==> config.mk <==
export PLATFORM = asap7
export DESIGN_NAME = arp_frame_gen
export DESIGN_NICKNAME = d
export VERILOG_FILES = /design/src/rtl/eth_pkg.sv /design/src/rtl/crc32_d8.sv /design/src/rtl/arp_frame_gen.sv
export SDC_FILE = /design/constraint.sdc
export NUM_CORES = 1
export LEC_CHECK = 0
export BUFFER_PORTS_ARGS = -buffer_cell BUFx4_ASAP7_75t_R
export CORE_MARGIN = 2
export CORE_UTILIZATION = 30
export CORNER = BC
export CTS_CLUSTER_DIAMETER = 50
export CTS_CLUSTER_SIZE = 20
export DETAILED_ROUTE_END_ITERATION = 8
export PLACE_DENSITY_LB_ADDON = 0.05
export RECOVER_POWER = 50
export REMOVE_ABC_BUFFERS = 1
export SLEW_MARGIN = 25
export SYNTH_ARGS = -nofsm -noshare
export SYNTH_HDL_FRONTEND = slang
export SYNTH_SLANG_ARGS = --single-unit
==> constraint.sdc <==
# times in ps, capacitances in fF
create_clock -name sys_clk -period 470 [get_ports sys_clk]
set_clock_uncertainty 15 [all_clocks]
set_input_delay 23.5 -clock sys_clk [delete_from_list [all_inputs] [get_ports sys_clk]]
set_output_delay 23.5 -clock sys_clk [all_outputs]
set_load 10 [all_outputs]
==> src/rtl/eth_pkg.sv <==
// rtl/eth_pkg.sv - Ethernet/ARP framing constants and generator state type
package eth_pkg;

  localparam logic [7:0]  ETH_PREAMBLE   = 8'h55;
  localparam logic [7:0]  ETH_SFD        = 8'hD5;
  localparam logic [15:0] ETHERTYPE_ARP  = 16'h0806;
  localparam logic [15:0] ETHERTYPE_IPV4 = 16'h0800;
  localparam logic [15:0] ARP_HTYPE_ETH  = 16'h0001;
  localparam logic [7:0]  ARP_HLEN       = 8'h06;
  localparam logic [7:0]  ARP_PLEN       = 8'h04;
  localparam logic [15:0] ARP_OP_REQ     = 16'h0001;
  localparam logic [15:0] ARP_OP_REP     = 16'h0002;

  localparam int ETH_PRE_BYTES = 8;
  localparam int ETH_MIN_BODY  = 60;
  localparam int ETH_FCS_BYTES = 4;
  localparam int ARP_HDR_BYTES = 42;

  // Normal and bit-reflected forms of the IEEE 802.3 polynomial
  localparam logic [31:0] CRC32_POLY      = 32'h04C11DB7;
  localparam logic [31:0] CRC32_POLY_REFL = 32'hEDB88320;
  localparam logic [31:0] CRC32_INIT      = 32'hFFFFFFFF;
  // Register value left after running a good frame including its FCS
  localparam logic [31:0] CRC32_RESIDUE   = 32'hDEBB20E3;

  typedef enum logic [2:0] {
    ST_IDLE,
    ST_PRE,
    ST_BODY,
    ST_FCS,
    ST_IFG,
    ST_DONE
  } arp_gen_state_t;

endpackage

==> src/rtl/crc32_d8.sv <==
// rtl/crc32_d8.sv - byte-wide combinational reflected CRC-32 next-state
module crc32_d8 (
  input  logic [31:0] crc_in,
  input  logic [7:0]  data,
  output logic [31:0] crc_out
);
  import eth_pkg::*;

  logic [31:0] c;

  // Shift the eight data bits in LSB first through the reflected register
  always_comb begin
    c = crc_in;
    for (int i = 0; i < 8; i++) begin
      if (c[0] ^ data[i]) c = (c >> 1) ^ CRC32_POLY_REFL;
      else                c = c >> 1;
    end
    crc_out = c;
  end

endmodule

==> src/rtl/arp_frame_gen.sv <==
// rtl/arp_frame_gen.sv - burst ARP request/reply frame generator on a GMII/RGMII-SDR style bus
module arp_frame_gen #(
  parameter int          OUT_W     = 8,
  parameter int          IFG_BYTES = 12,
  parameter logic [47:0] SRC_MAC   = 48'h00_11_22_33_44_55,
  parameter logic [31:0] SRC_IP    = 32'hC0_A8_01_0A
) (
  input  logic             sys_clk,
  input  logic             sys_rst_n,
  input  logic             start,
  input  logic             op,
  input  logic [47:0]      dst_mac,
  input  logic [31:0]      dst_ip,
  input  logic [15:0]      count,
  output logic             busy,
  output logic             done,
  output logic             tx_en,
  output logic [OUT_W-1:0] txd,
  output logic [15:0]      frame_cnt
);
  import eth_pkg::*;

  localparam logic [6:0]  IDX_SFD      = 7'(ETH_PRE_BYTES - 1);
  localparam logic [6:0]  IDX_BODY_END = 7'(ETH_PRE_BYTES + ETH_MIN_BODY - 1);
  localparam logic [6:0]  IDX_FCS_END  = 7'(ETH_PRE_BYTES + ETH_MIN_BODY + ETH_FCS_BYTES - 1);
  localparam logic [15:0] IFG_LAST     = 16'(IFG_BYTES - 1);

  // ARP body byte b (0-based after SFD); everything past the ARP payload is pad
  function automatic logic [7:0] body_byte(input logic [6:0] b, input logic is_rep,
                                           input logic [47:0] mac, input logic [31:0] ip);
    logic [ARP_HDR_BYTES*8-1:0] hdr;
    logic [ARP_HDR_BYTES*8-1:0] sh;
    hdr = {is_rep ? mac : 48'hFFFF_FFFF_FFFF, SRC_MAC, ETHERTYPE_ARP, ARP_HTYPE_ETH,
           ETHERTYPE_IPV4, ARP_HLEN, ARP_PLEN, is_rep ? ARP_OP_REP : ARP_OP_REQ,
           SRC_MAC, SRC_IP, is_rep ? mac : 48'h0, ip};
    sh  = hdr << {b, 3'b000};
    return (b < 7'(ARP_HDR_BYTES)) ? sh[ARP_HDR_BYTES*8-1 -: 8] : 8'h00;
  endfunction

  logic           rst_meta, rst_n_int;
  arp_gen_state_t state, state_nx;
  logic [6:0]     idx;
  logic [15:0]    ifg_cnt;
  logic           ph;
  logic           adv;
  logic [31:0]    crc, crc_next, fcs;
  logic [7:0]     cur_byte;
  logic           op_q;
  logic [47:0]    dst_mac_q;
  logic [31:0]    dst_ip_q;
  logic [15:0]    count_q;

  // A byte-time completes every cycle on the byte bus, every second cycle on the nibble bus
  assign adv   = (OUT_W == 8) || ph;
  assign tx_en = (state == ST_PRE) || (state == ST_BODY) || (state == ST_FCS);
  assign done  = (state == ST_DONE);
  assign busy  = (state != ST_IDLE) && (count_q != 16'd0);
  assign fcs   = ~crc;

  // Reset asserts asynchronously and releases on a clock edge
  always_ff @(posedge sys_clk or negedge sys_rst_n) begin
    if (!sys_rst_n) {rst_meta, rst_n_int} <= 2'b00;
    else            {rst_meta, rst_n_int} <= {1'b1, rst_meta};
  end

  // State register
  always_ff @(posedge sys_clk or negedge rst_n_int) begin
    if (!rst_n_int) state <= ST_IDLE;
    else            state <= state_nx;
  end

  // Next-state: preamble, body, FCS, gap, then another frame or burst end
  always_comb begin
    state_nx = state;
    unique case (state)
      ST_IDLE: if (start) state_nx = (count == 16'd0) ? ST_DONE : ST_PRE;
      ST_PRE:  if (adv && idx == IDX_SFD) state_nx = ST_BODY;
      ST_BODY: if (adv && idx == IDX_BODY_END) state_nx = ST_FCS;
      ST_FCS:  if (adv && idx == IDX_FCS_END) state_nx = ST_IFG;
      ST_IFG:  if (adv && ifg_cnt == IFG_LAST)
                 state_nx = (frame_cnt == count_q) ? ST_DONE : ST_PRE;
      ST_DONE: state_nx = ST_IDLE;
      default: state_nx = ST_IDLE;
    endcase
  end

  // Field latches, byte/nibble counters, running CRC and completed-frame count
  always_ff @(posedge sys_clk or negedge rst_n_int) begin
    if (!rst_n_int) begin
      op_q      <= 1'b0;
      dst_mac_q <= '0;
      dst_ip_q  <= '0;
      count_q   <= '0;
      frame_cnt <= '0;
      idx       <= '0;
      ifg_cnt   <= '0;
      ph        <= 1'b0;
      crc       <= CRC32_INIT;
    end else begin
      if (state == ST_IDLE && start) begin
        op_q      <= op;
        dst_mac_q <= dst_mac;
        dst_ip_q  <= dst_ip;
        count_q   <= count;
        frame_cnt <= '0;
      end
      ph <= (tx_en || state == ST_IFG) ? ~ph : 1'b0;
      if (tx_en && adv) idx <= (idx == IDX_FCS_END) ? 7'd0 : idx + 7'd1;
      if (state == ST_IFG) begin
        if (adv) ifg_cnt <= ifg_cnt + 16'd1;
      end else begin
        ifg_cnt <= '0;
      end
      if (state == ST_PRE)              crc <= CRC32_INIT;
      else if (state == ST_BODY && adv) crc <= crc_next;
      if (state == ST_FCS && adv && idx == IDX_FCS_END && frame_cnt != 16'hFFFF)
        frame_cnt <= frame_cnt + 16'd1;
    end
  end

  // Byte currently on the wire; zero outside the frame
  always_comb begin
    cur_byte = 8'h00;
    unique case (state)
      ST_PRE:  cur_byte = (idx == IDX_SFD) ? ETH_SFD : ETH_PREAMBLE;
      ST_BODY: cur_byte = body_byte(idx - 7'(ETH_PRE_BYTES), op_q, dst_mac_q, dst_ip_q);
      ST_FCS:  cur_byte = fcs[{idx[1:0], 3'b000} +: 8];
      default: cur_byte = 8'h00;
    endcase
  end

  crc32_d8 u_crc (
    .crc_in  (crc),
    .data    (cur_byte),
    .crc_out (crc_next)
  );

  generate
    if (OUT_W == 8) begin : g_byte
      assign txd = cur_byte;
    end else begin : g_nibble
      assign txd = ph ? cur_byte[7:4] : cur_byte[3:0];
    end
  endgenerate

endmodule

==> impl_metrics.ini, run 1 <==
[critical_path]
r2r_slack_ps = 27
crit_required_ps = 500
path_buf_inv = 0
cp_num_cells = 11
path_max_fanout = 16
critical_path.startpoint = frame_cnt[1]
critical-path-top-delay-family = simple AND/OR/NAND/NOR gates
r2r-start = frame_cnt[1]
cp_slowest_stage_delay_ps = 53
reg2reg_to = frame_cnt[13]
crit_chain = OR4x1 > OR4x1 > OR3x1 > OR3x2 > OR3x1 > OR2x2 > OR3x1 > AND5x2 > NOR2x1 > AO21x1 > OA21x2
crit_path_end = frame_cnt[13]
cp-start-kind = flip-flop
cp_common_cell = OR3x1
crit_type = flip-flop to flip-flop
reg2reg_depth = 11
worstPathArrival_ps = 472
crit_path_end_kind = flip-flop
cp_slowest_cell = DFFASRHQNx1

[pwr]
power-per-cell-area_nw_per_um2 = 23400
power_mw = 5.189
leakagePower_nw = 122.2
ir_drop_v = 0.008580

[cts]
cts_tree = done
cts_buffers = 17
htree_levels = 4
clock-root-buffer = BUFx8
clk_pin_slew_ps = 11
cts_sinks = 173
cts.repair.resized = 0
clock_latency_ps = 70
clk_path_buf_depth = 2

[synthesis]
synth_cells = 1152
ys_ff_latch = 173
synthAdderAreaFrac_pct = 0
async_flop_share_pct = 100.0
yosys.area_share.simple_pct = 22.39
synth_comb_area_leader = compound AO/OA/AOI/OAI gates
synthDistinctLibCells = 48
synth_compound_area_share_pct = 23.84
netlist_top_cells_area = DFFASRHQNx1 40%, AO21x1 7.2%, XNOR2x2 6.9%
seq_area_frac_synth_pct = 39.89
synth_top_area_cell = DFFASRHQNx1
yosysMostFrequentCell = DFFASRHQNx1
synth_ff_type = DFFASRHQNx1
synth_common_cells = 173 x DFFASRHQNx1, 136 x AO21x1, 110 x NOR2x1, 71 x XNOR2x2
syn_avg_cell_area_um2 = 0.1427
yosys_warnings = 1
synth_xor_area_share_pct = 7.902
synth_area_um2 = 164.4
synth_top_area_share_pct = 39.89

[job]
max-cap-violations = 0

[routing]
m3WireLength_um = 2283
wl_per_cell_um = 2.382
vias = 13540
m2_length_um = 2047
drtIter0Drc = 208
drt_pass1_iterations = 4
ant_nets = 0
routed_via_density = 6.776
route.detailed.drc = 0
wl_um = 4759
route.m4.wl_um = 280

[global_routing]
grt_max_degree = 61
grt_overflow_total = 0
grt_pass1_vias = 12180
grt_pass1_wl_um = 7065
track_usage_pct = 7.487

[timing]
fin_crit_sh_pct = 94.24
grt_setup_unrepaired = false
min_period_ps = 442.9
fin_hold_ws_ps = 4.036
worst_pin_slew_ps = 171.9
tns_ps = 0
slew_headroom_pct = 46.27
hold_violations = 0
setup_viol = 0
finalMaxSlewViolations = 0
clock.fmax_mhz = 2258

[placement]
placed_area_um2 = 185.6
io_buffer_count = 126
routabilityCongestion = 0.5601
placed_cells = 1565
dp_hpwl_um = 3424

[floorplan]
std_cell_rows = 86
num_io_pins = 127
core_area_um2 = 541.7
die_w_um = 27.41
die_y_um = 27.41
start_util_pct = 30.35
die_area_um2 = 751.2

[final_layout]
final_cells = 1998
layout-drive-gt1-share_pct = 47.10
final_area_um2 = 221.8
area_growth_pct = 34.91
nets = 1913
n_antenna_cell = 0

[hold_path]
hp-class = input port to flip-flop

[outcome]
status = finished clean
==> kinds of logic after synthesis <==
logic type      Yosys count
other cells               1
simple gates            398
buf+inv                 150
xor+xnor                 81
flops                   173
compound gates          349
==> metrics by stage <==
stage	setup WS [ps]	util, %
3_3_place_gp	34.32	34.27
6_report	27.06	40.94
2_1_floorplan	-128.1	-
5_1_grt	14.84	40.94
4_1_cts	29.91	39.89
3_5_place_dp	31.27	34.27
==> state kept, by name (all words and copies together) (netlist names), 3 cells and up <==
signal	cells
crc	32
frame_cnt	16
idx	7
count_q	16
state	3
ifg_cnt	16
dst_ip_q	32
dst_mac_q	48
==> timing repair <==
item | in CTS | in global routing
endpoints found under the hold margin | 100 | 79
hold buffers | 320 | 79
setup buffers | 0 | 0
==> final cells by class <==
class	count	area [um^2]
Clock buffer	21	5.905
Clock inverter	11	1.196
Multi-Input combinational cell	828	89.04
Inverter	66	2.945
Sequential cell	173	65.58
Tie cell	174	7.611
Fill cell	2762	319.9
Timing Repair Buffer	553	44.48
Tap cell	172	5.016
==> layout by cell type, fill, tap and decap left out, drive strengths merged, types with 9 or more instances in the layout <==
master,n
INV,76
AND2,59
AO221,9
OR4,20
OR3,46
NOR2,111
AOI21,18
OR2,18
DFFASRHQN,173
AND4,17
TIEHI,174
AO32,11
XNOR2,71
AOI22,31
OAI21,26
AO21,136
AND3,52
OA21,55
XOR2,10
NAND2,54
BUF,574
OA211,31
==> per-layer routing <==
layer  vias up  GRT usage [%]  part of all wire [%]
M6           0              0                     0
M3         527          14.66                    48
M4         105          2.091                   5.9
M2        7736          17.71                    43
M1        5170              -                     -
M7           -              0                     0
M5           0          1.979                   3.1
==> worst min path at each step <==
stage | startpoint | to | slack, ps | cells past startpoint
global route | dst_mac[26] | dst_mac_q[26] | 0.5 | 6
CTS | dst_ip[30] | dst_ip_q[30] | -13 | 5
global placement | sys_rst_n | rst_n_int | 6 | 1
finish | dst_mac[47] | dst_mac_q[47] | 4 | 6
floorplan | sys_rst_n | rst_meta | -8 | 0
detailed placement | sys_rst_n | rst_meta | 6 | 1
==> worst register-to-register path, stage delays in order (launching register included) <==
cell and delay [ps]:
DFFASRHQNx1 53, OR4x1 46, OR4x1 41, OR3x1 34, OR3x2 35, OR3x1 29
OR2x2 24, OR3x1 25, AND5x2 38, NOR2x1 47, AO21x1 24, OA21x2 15
==> power by group <==
group | internal (mW) | switching (mW)
clock network | 0.375 | 0.258
logic | 1.88 | 1.61
registers | 0.835 | 0.233
total | 3.09 | 2.10
No activity file was read; power rests on OpenSTA's default activity.
==> inputs of run 2 (changes only) <==
--- a/config.mk
+++ b/config.mk
@@ -6,6 +6,8 @@
 export NUM_CORES = 1
 export LEC_CHECK = 0
 export BUFFER_PORTS_ARGS = -buffer_cell BUFx4_ASAP7_75t_R
+export CELL_PAD_IN_SITES_DETAIL_PLACEMENT = 1
+export CELL_PAD_IN_SITES_GLOBAL_PLACEMENT = 1
 export CORE_MARGIN = 2
 export CORE_UTILIZATION = 30
 export CORNER = BC
==> run 2 against run 1 <==
The flow now finishes with violations (max-capacitance violations, max-slew violations). Sequential share of layout area up 0.14 points. Combinational power is essentially flat. Sequential power is essentially flat. Wire length is 5.6% higher. Largest cell class unchanged. Largest power group unchanged.
==> impl_metrics.ini, run 2 (synthesized netlist as in run 1, its figures left out) <==
[timing]
tns_ps = 0
finalMaxSlewViolations = 50
grt_setup_unrepaired = false
slew_headroom_pct = -37.23
final.setup.worst_slack_ps = 22.65
min_period_ps = 447.3
clock.fmax_mhz = 2235
worst_pin_slew_ps = 439.2
fin_crit_sh_pct = 95.18
hold_violations = 0
setup_viol = 0

[pwr]
power-per-cell-area_nw_per_um2 = 23440
ir_drop_v = 0.007601
leakagePower_nw = 121.5

[floorplan]
die_area_um2 = 751.2
start_util_pct = 30.35
core_area_um2 = 541.7
die_y_um = 27.41
die_w_um = 27.41
std_cell_rows = 86
num_io_pins = 127

[final_layout]
reg_top3 = dst_mac_q x48, crc x32, dst_ip_q x32
nets = 1910
layout-drive-gt1-share_pct = 46.86
n_antenna_cell = 0
area_growth_pct = 34.28
largest_reg_flops = 48
most-common-layout-cells = 405 x BUFx2, 174 x TIEHIx1, 173 x DFFASRHQNx1
mostFrequentLayoutCell = BUFx2
regMostFlops = dst_mac_q
fill_cells = 3443
fin_util_pct = 40.75

[critical_path]
reg2reg_depth = 14
crit_type = flip-flop to flip-flop
worstPathArrival_ps = 485
cp-start-kind = flip-flop
crit_required_ps = 508
path_max_fanout = 29
r2r-start = idx[1]
crit_path_end_kind = flip-flop
r2r_slack_ps = 23
reg2reg_to = crc[20]

[routing]
wl_um = 5027
vias = 13700
wl_per_cell_um = 2.526
route.detailed.drc = 0
ant_nets = 0
drtIter0Drc = 265
drt_pass1_iterations = 5
routed_via_density = 6.882

[job]
max-cap-violations = 1

[hold_path]
whs_path_depth = 5
hold_path_end = dst_ip_q[19]
hp-class = input port to flip-flop
hold_start = dst_ip[19]

[cts]
htree_levels = 4
clk_pin_slew_ps = 10
hold_buffers = 320
cts.repair.resized = 0
postCtsSetupBuffers = 0
cts_tree = done
clock-root-buffer = BUFx8
cts_buffers = 17
clock_latency_ps = 64
cts_sinks = 173
clk_path_buf_depth = 2

[global_routing]
grt_pass1_wl_um = 7351
grt_overflow_total = 0
grt_max_degree = 61
track_usage_pct = 7.816
grt_pass1_vias = 12460

[placement]
routabilityCongestion = 0.5585
dp_hpwl_um = 3526
pre_cts_slack_ps = 28.93
io_buffer_count = 126

[outcome]
violations = max-capacitance violations, max-slew violations
status = finished, violations left
-- run 2: cell count changes in the layout (fill, tap and decap cells not counted), moves of 2 or more --
cell and delta:
INVx4 -3, BUFx2 -3, BUFx3 +2, BUFx8 -2
-- run 2: per-layer routing --
layer / track usage [%] / up-vias / wire length (um)
M7: 0 / - / 0
M6: 0 / 0 / 0
M5: 2.125 / 2 / 148
M4: 2.426 / 106 / 287
M3: 15.34 / 490 / 2447
M2: 18.21 / 7938 / 2143
M1: - / 5159 / -
-- run 2: power by group --
part	switching, mW	total [mW]	internal [mW]
logic	1.62	3.51	1.89
clock network	0.239	0.590	0.351
registers	0.241	1.08	0.836
total	2.10	5.17	3.08
-- run 2: critical path: stages, from the launching register on --
cell and delay, ps:
DFFASRHQNx1 45, BUFx6f 23, BUFx3 33, NAND2x1 29, OA22x2 25, AND4x1 30
NOR2x1 19, OA21x2 22, AND4x1 25, BUFx3 23, OR3x1 25, AO21x1 20
OA211x2 29, OR4x1 26, OA211x2 27
-- run 2: area by class of cell --
| type | instances | area [um^2] | share of cell area, % |
|---|---|---|---|
| Tie cell | 174 | 7.611 | 3.448 |
| Tap cell | 172 | 5.016 | 2.272 |
| Timing Repair Buffer | 550 | 44.34 | 20.09 |
| Inverter | 66 | 2.945 | 1.334 |
| Sequential cell | 173 | 65.58 | 29.71 |
| Multi-Input combinational cell | 828 | 89.04 | 40.34 |
| Clock buffer | 21 | 5.701 | 2.583 |
| Clock inverter | 6 | 0.5103 | 0.2312 |
-- run 2: worst max-delay path by stage --
stage	to	slack (ps)	startpoint	cells after the start
floorplan	crc[22]	-128	idx[0]	11
CTS	frame_cnt[1]	28	frame_cnt[1]	11
finish	crc[20]	23	idx[1]	14
global placement	frame_cnt[1]	34	frame_cnt[1]	11
detailed placement	frame_cnt[1]	29	frame_cnt[1]	11
global route	frame_cnt[1]	15	frame_cnt[0]	11
-- run 2: stage by stage --
step,instances,hold WS [ps],total power [mW],area (um^2)
3_5_place_dp,1569,5.720,4.344,186.1
5_1_grt,1990,-0.1138,5.363,220.7
3_3_place_gp,1569,5.625,4.348,186.1
2_1_floorplan,1241,-8.404,3.897,165.1
6_report,1990,2.184,5.174,220.7
4_1_cts,1916,-8.834,5.183,215.6
==> inputs of run 3 (changes only) <==
--- a/config.mk
+++ b/config.mk
@@ -5,6 +5,7 @@
 export SDC_FILE = /design/constraint.sdc
 export NUM_CORES = 1
 export LEC_CHECK = 0
+export ABC_AREA = 1
 export BUFFER_PORTS_ARGS = -buffer_cell BUFx4_ASAP7_75t_R
 export CELL_PAD_IN_SITES_DETAIL_PLACEMENT = 1
 export CELL_PAD_IN_SITES_GLOBAL_PLACEMENT = 1
==> run 3 against run 2 <==
The flow still finishes with violations (max-capacitance violations, max-slew violations). Cell area up 6.3%. Wire length increased by 8.8%. Sequential share of layout area down 1.8 points. Critical path type unchanged.
==> impl_metrics.ini, run 3 <==
[synthesis]
synth_top_area_share_pct = 36.76
synth_cells = 1340
synth_area_um2 = 178.4
seq_area_frac_synth_pct = 36.76
synth_common_cells = 173 x DFFASRHQNx1, 170 x INVx1, 129 x AO21x1, 128 x NAND2x1, 112 x NOR2x1
yosys_warnings = 1
synth_ff_type = DFFASRHQNx1
synthDistinctLibCells = 44
synth_top_area_cell = DFFASRHQNx1
async_flop_share_pct = 100.0
ys_ff_latch = 173
yosysMostFrequentCell = DFFASRHQNx1
netlist_top_cells_area = DFFASRHQNx1 37%, XOR2x2 6.6%, AO21x1 6.3%
syn_avg_cell_area_um2 = 0.1331

[placement]
placed_area_um2 = 200.3
routabilityCongestion = 0.5758
io_buffer_count = 126
dp_hpwl_um = 4025
pre_cts_slack_ps = 32.49

[timing]
fin_crit_sh_pct = 95.22
clock.fmax_mhz = 2235
hold_violations = 0
grt_setup_unrepaired = false
tns_ps = 0
slew_headroom_pct = -37.10
finalMaxSlewViolations = 50
fin_hold_ws_ps = 5.625
final.setup.worst_slack_ps = 22.48
min_period_ps = 447.5
setup_viol = 0
worst_pin_slew_ps = 438.7

[routing]
drtIter0Drc = 262
m3WireLength_um = 2760
routed_via_density = 6.610
route.detailed.drc = 0
route.m4.wl_um = 220
drt_pass1_iterations = 4
m2_length_um = 2301
vias = 14360
wl_per_cell_um = 2.518
wl_um = 5470
ant_nets = 0

[pwr]
leakagePower_nw = 147.7
power_frac_clock_pct = 58.0
combinationalPowerShare_pct = 9.4
p_seq_share_pct = 32.6
power.switching_mw = 0.3210
p_int_mw = 0.8249
power-per-cell-area_nw_per_um2 = 4885
switching_share_pct = 28.01
ir_drop_v = 0.003490

[cts]
clock_latency_ps = 66
postCtsSetupBuffers = 0
clk_pin_slew_ps = 14
hold_buffers = 362
cts_sinks = 173
htree_levels = 4
clock-root-buffer = BUFx8
cts.repair.resized = 0
clk_path_buf_depth = 2
cts_tree = done
cts_buffers = 17

[critical_path]
r2r_slack_ps = 22
cp_slowest_stage_delay_ps = 74
critical-path-top-delay-family = simple AND/OR/NAND/NOR gates
crit_chain = BUFx3 > NAND2x2 > INVx2 > OAI21x1 > NOR2x1 > NOR2x1 > AOI21x1 > OAI21x1 > AOI21x1 > NOR3x1 > NOR2x2 > XOR2x2 > XOR2x2 > XOR2x1 > AOI21x1
path_buf_inv = 2
crit_type = flip-flop to flip-flop
worstPathArrival_ps = 478
crit_required_ps = 500
cp-start-kind = flip-flop
crit_path_end_kind = flip-flop
cp_slowest_cell = DFFASRHQNx1
path_max_fanout = 10
cp_common_cell = AOI21x1

[floorplan]
die_y_um = 28.38
die_w_um = 28.38
num_io_pins = 127
std_cell_rows = 89
die_area_um2 = 805.7
start_util_pct = 30.55
core_area_um2 = 583.9

[hold_path]
hp-class = input port to flip-flop

[final_layout]
final_area_um2 = 234.6
largest_reg_flops = 48
area_growth_pct = 31.52
nets = 2081
layout-drive-gt1-share_pct = 36.46
fin_util_pct = 40.18
n_antenna_cell = 0
regMostFlops = dst_mac_q
reg_top3 = dst_mac_q x48, crc x32, dst_ip_q x32
most-common-layout-cells = 372 x BUFx2, 174 x TIEHIx1, 173 x DFFASRHQNx1
mostFrequentLayoutCell = BUFx2

[outcome]
status = finished, violations left
violations = max-capacitance violations, max-slew violations

[global_routing]
grt_overflow_total = 0
grt_max_degree = 72
track_usage_pct = 8.294
grt_pass1_vias = 13910
grt_pass1_wl_um = 8211

[job]
max-cap-violations = 1
## run 3: layer usage
| layer | share of wire (%) | up-vias | track usage, % |
|---|---|---|---|
| M7 | 0 | - | 0 |
| M6 | 0 | 0 | 0 |
| M5 | 3.4 | 0 | 2.180 |
| M4 | 4.0 | 120 | 1.943 |
| M3 | 50 | 424 | 17.35 |
| M2 | 42 | 8295 | 18.75 |
| M1 | - | 5517 | - |
## run 3: worst min-delay path, stage by stage
cell	delay (ps)
BUFx2	10
BUFx4	17
BUFx2	13
AND3x1	11
BUFx2	12
AO21x1	12
## run 3: logic make-up after synthesis
kind of cell | after synthesis | share of synthesized area [%]
compound gates | 378 | 23.16
xor+xnor | 82 | 7.397
other cells | 1 | 0.02452
simple gates | 454 | 24.44
buf+inv | 252 | 8.214
flops | 173 | 36.76
## run 3: metrics by stage
stage	power, mW	cells
after global routing	1.182	2172
after global placement	0.4440	1776
final	1.146	2172
after CTS	1.160	2170
after detailed placement	0.4441	1776
after floorplan	0.4077	1446
## run 3: power by group through the flow
stage,Combinational (mW),Sequential (mW),Clock (mW)
after floorplan,0.0218,0.386,0
after global placement,0.0621,0.382,0
after detailed placement,0.0623,0.382,0
after CTS,0.107,0.373,0.680
after global routing,0.113,0.373,0.696
final,0.107,0.374,0.665
## run 3: final timing paths
check / to / startpoint / cells past startpoint
worst max-delay path: crc[16] / idx[1] / 15
worst min-delay path: count_q[3] / count[3] / 6
worst max register to register: crc[16] / idx[1] / 15
worst min register to register: rst_n_int / rst_meta / 1
max in group asynchronous: ifg_cnt[8] / rst_n_int / 2
min in group asynchronous: rst_n_int / sys_rst_n / 7
## run 3: final cells by class
cell class,count,area [um^2]
fillers,3729,349.3
multi-input cells,914,98.12
flip-flops and latches,173,65.58
repair buffers,516,41.58
inverters,185,8.456
tie cells,174,7.611
clock buffers,21,6.080
well taps,178,5.190
clock inverters,11,1.997
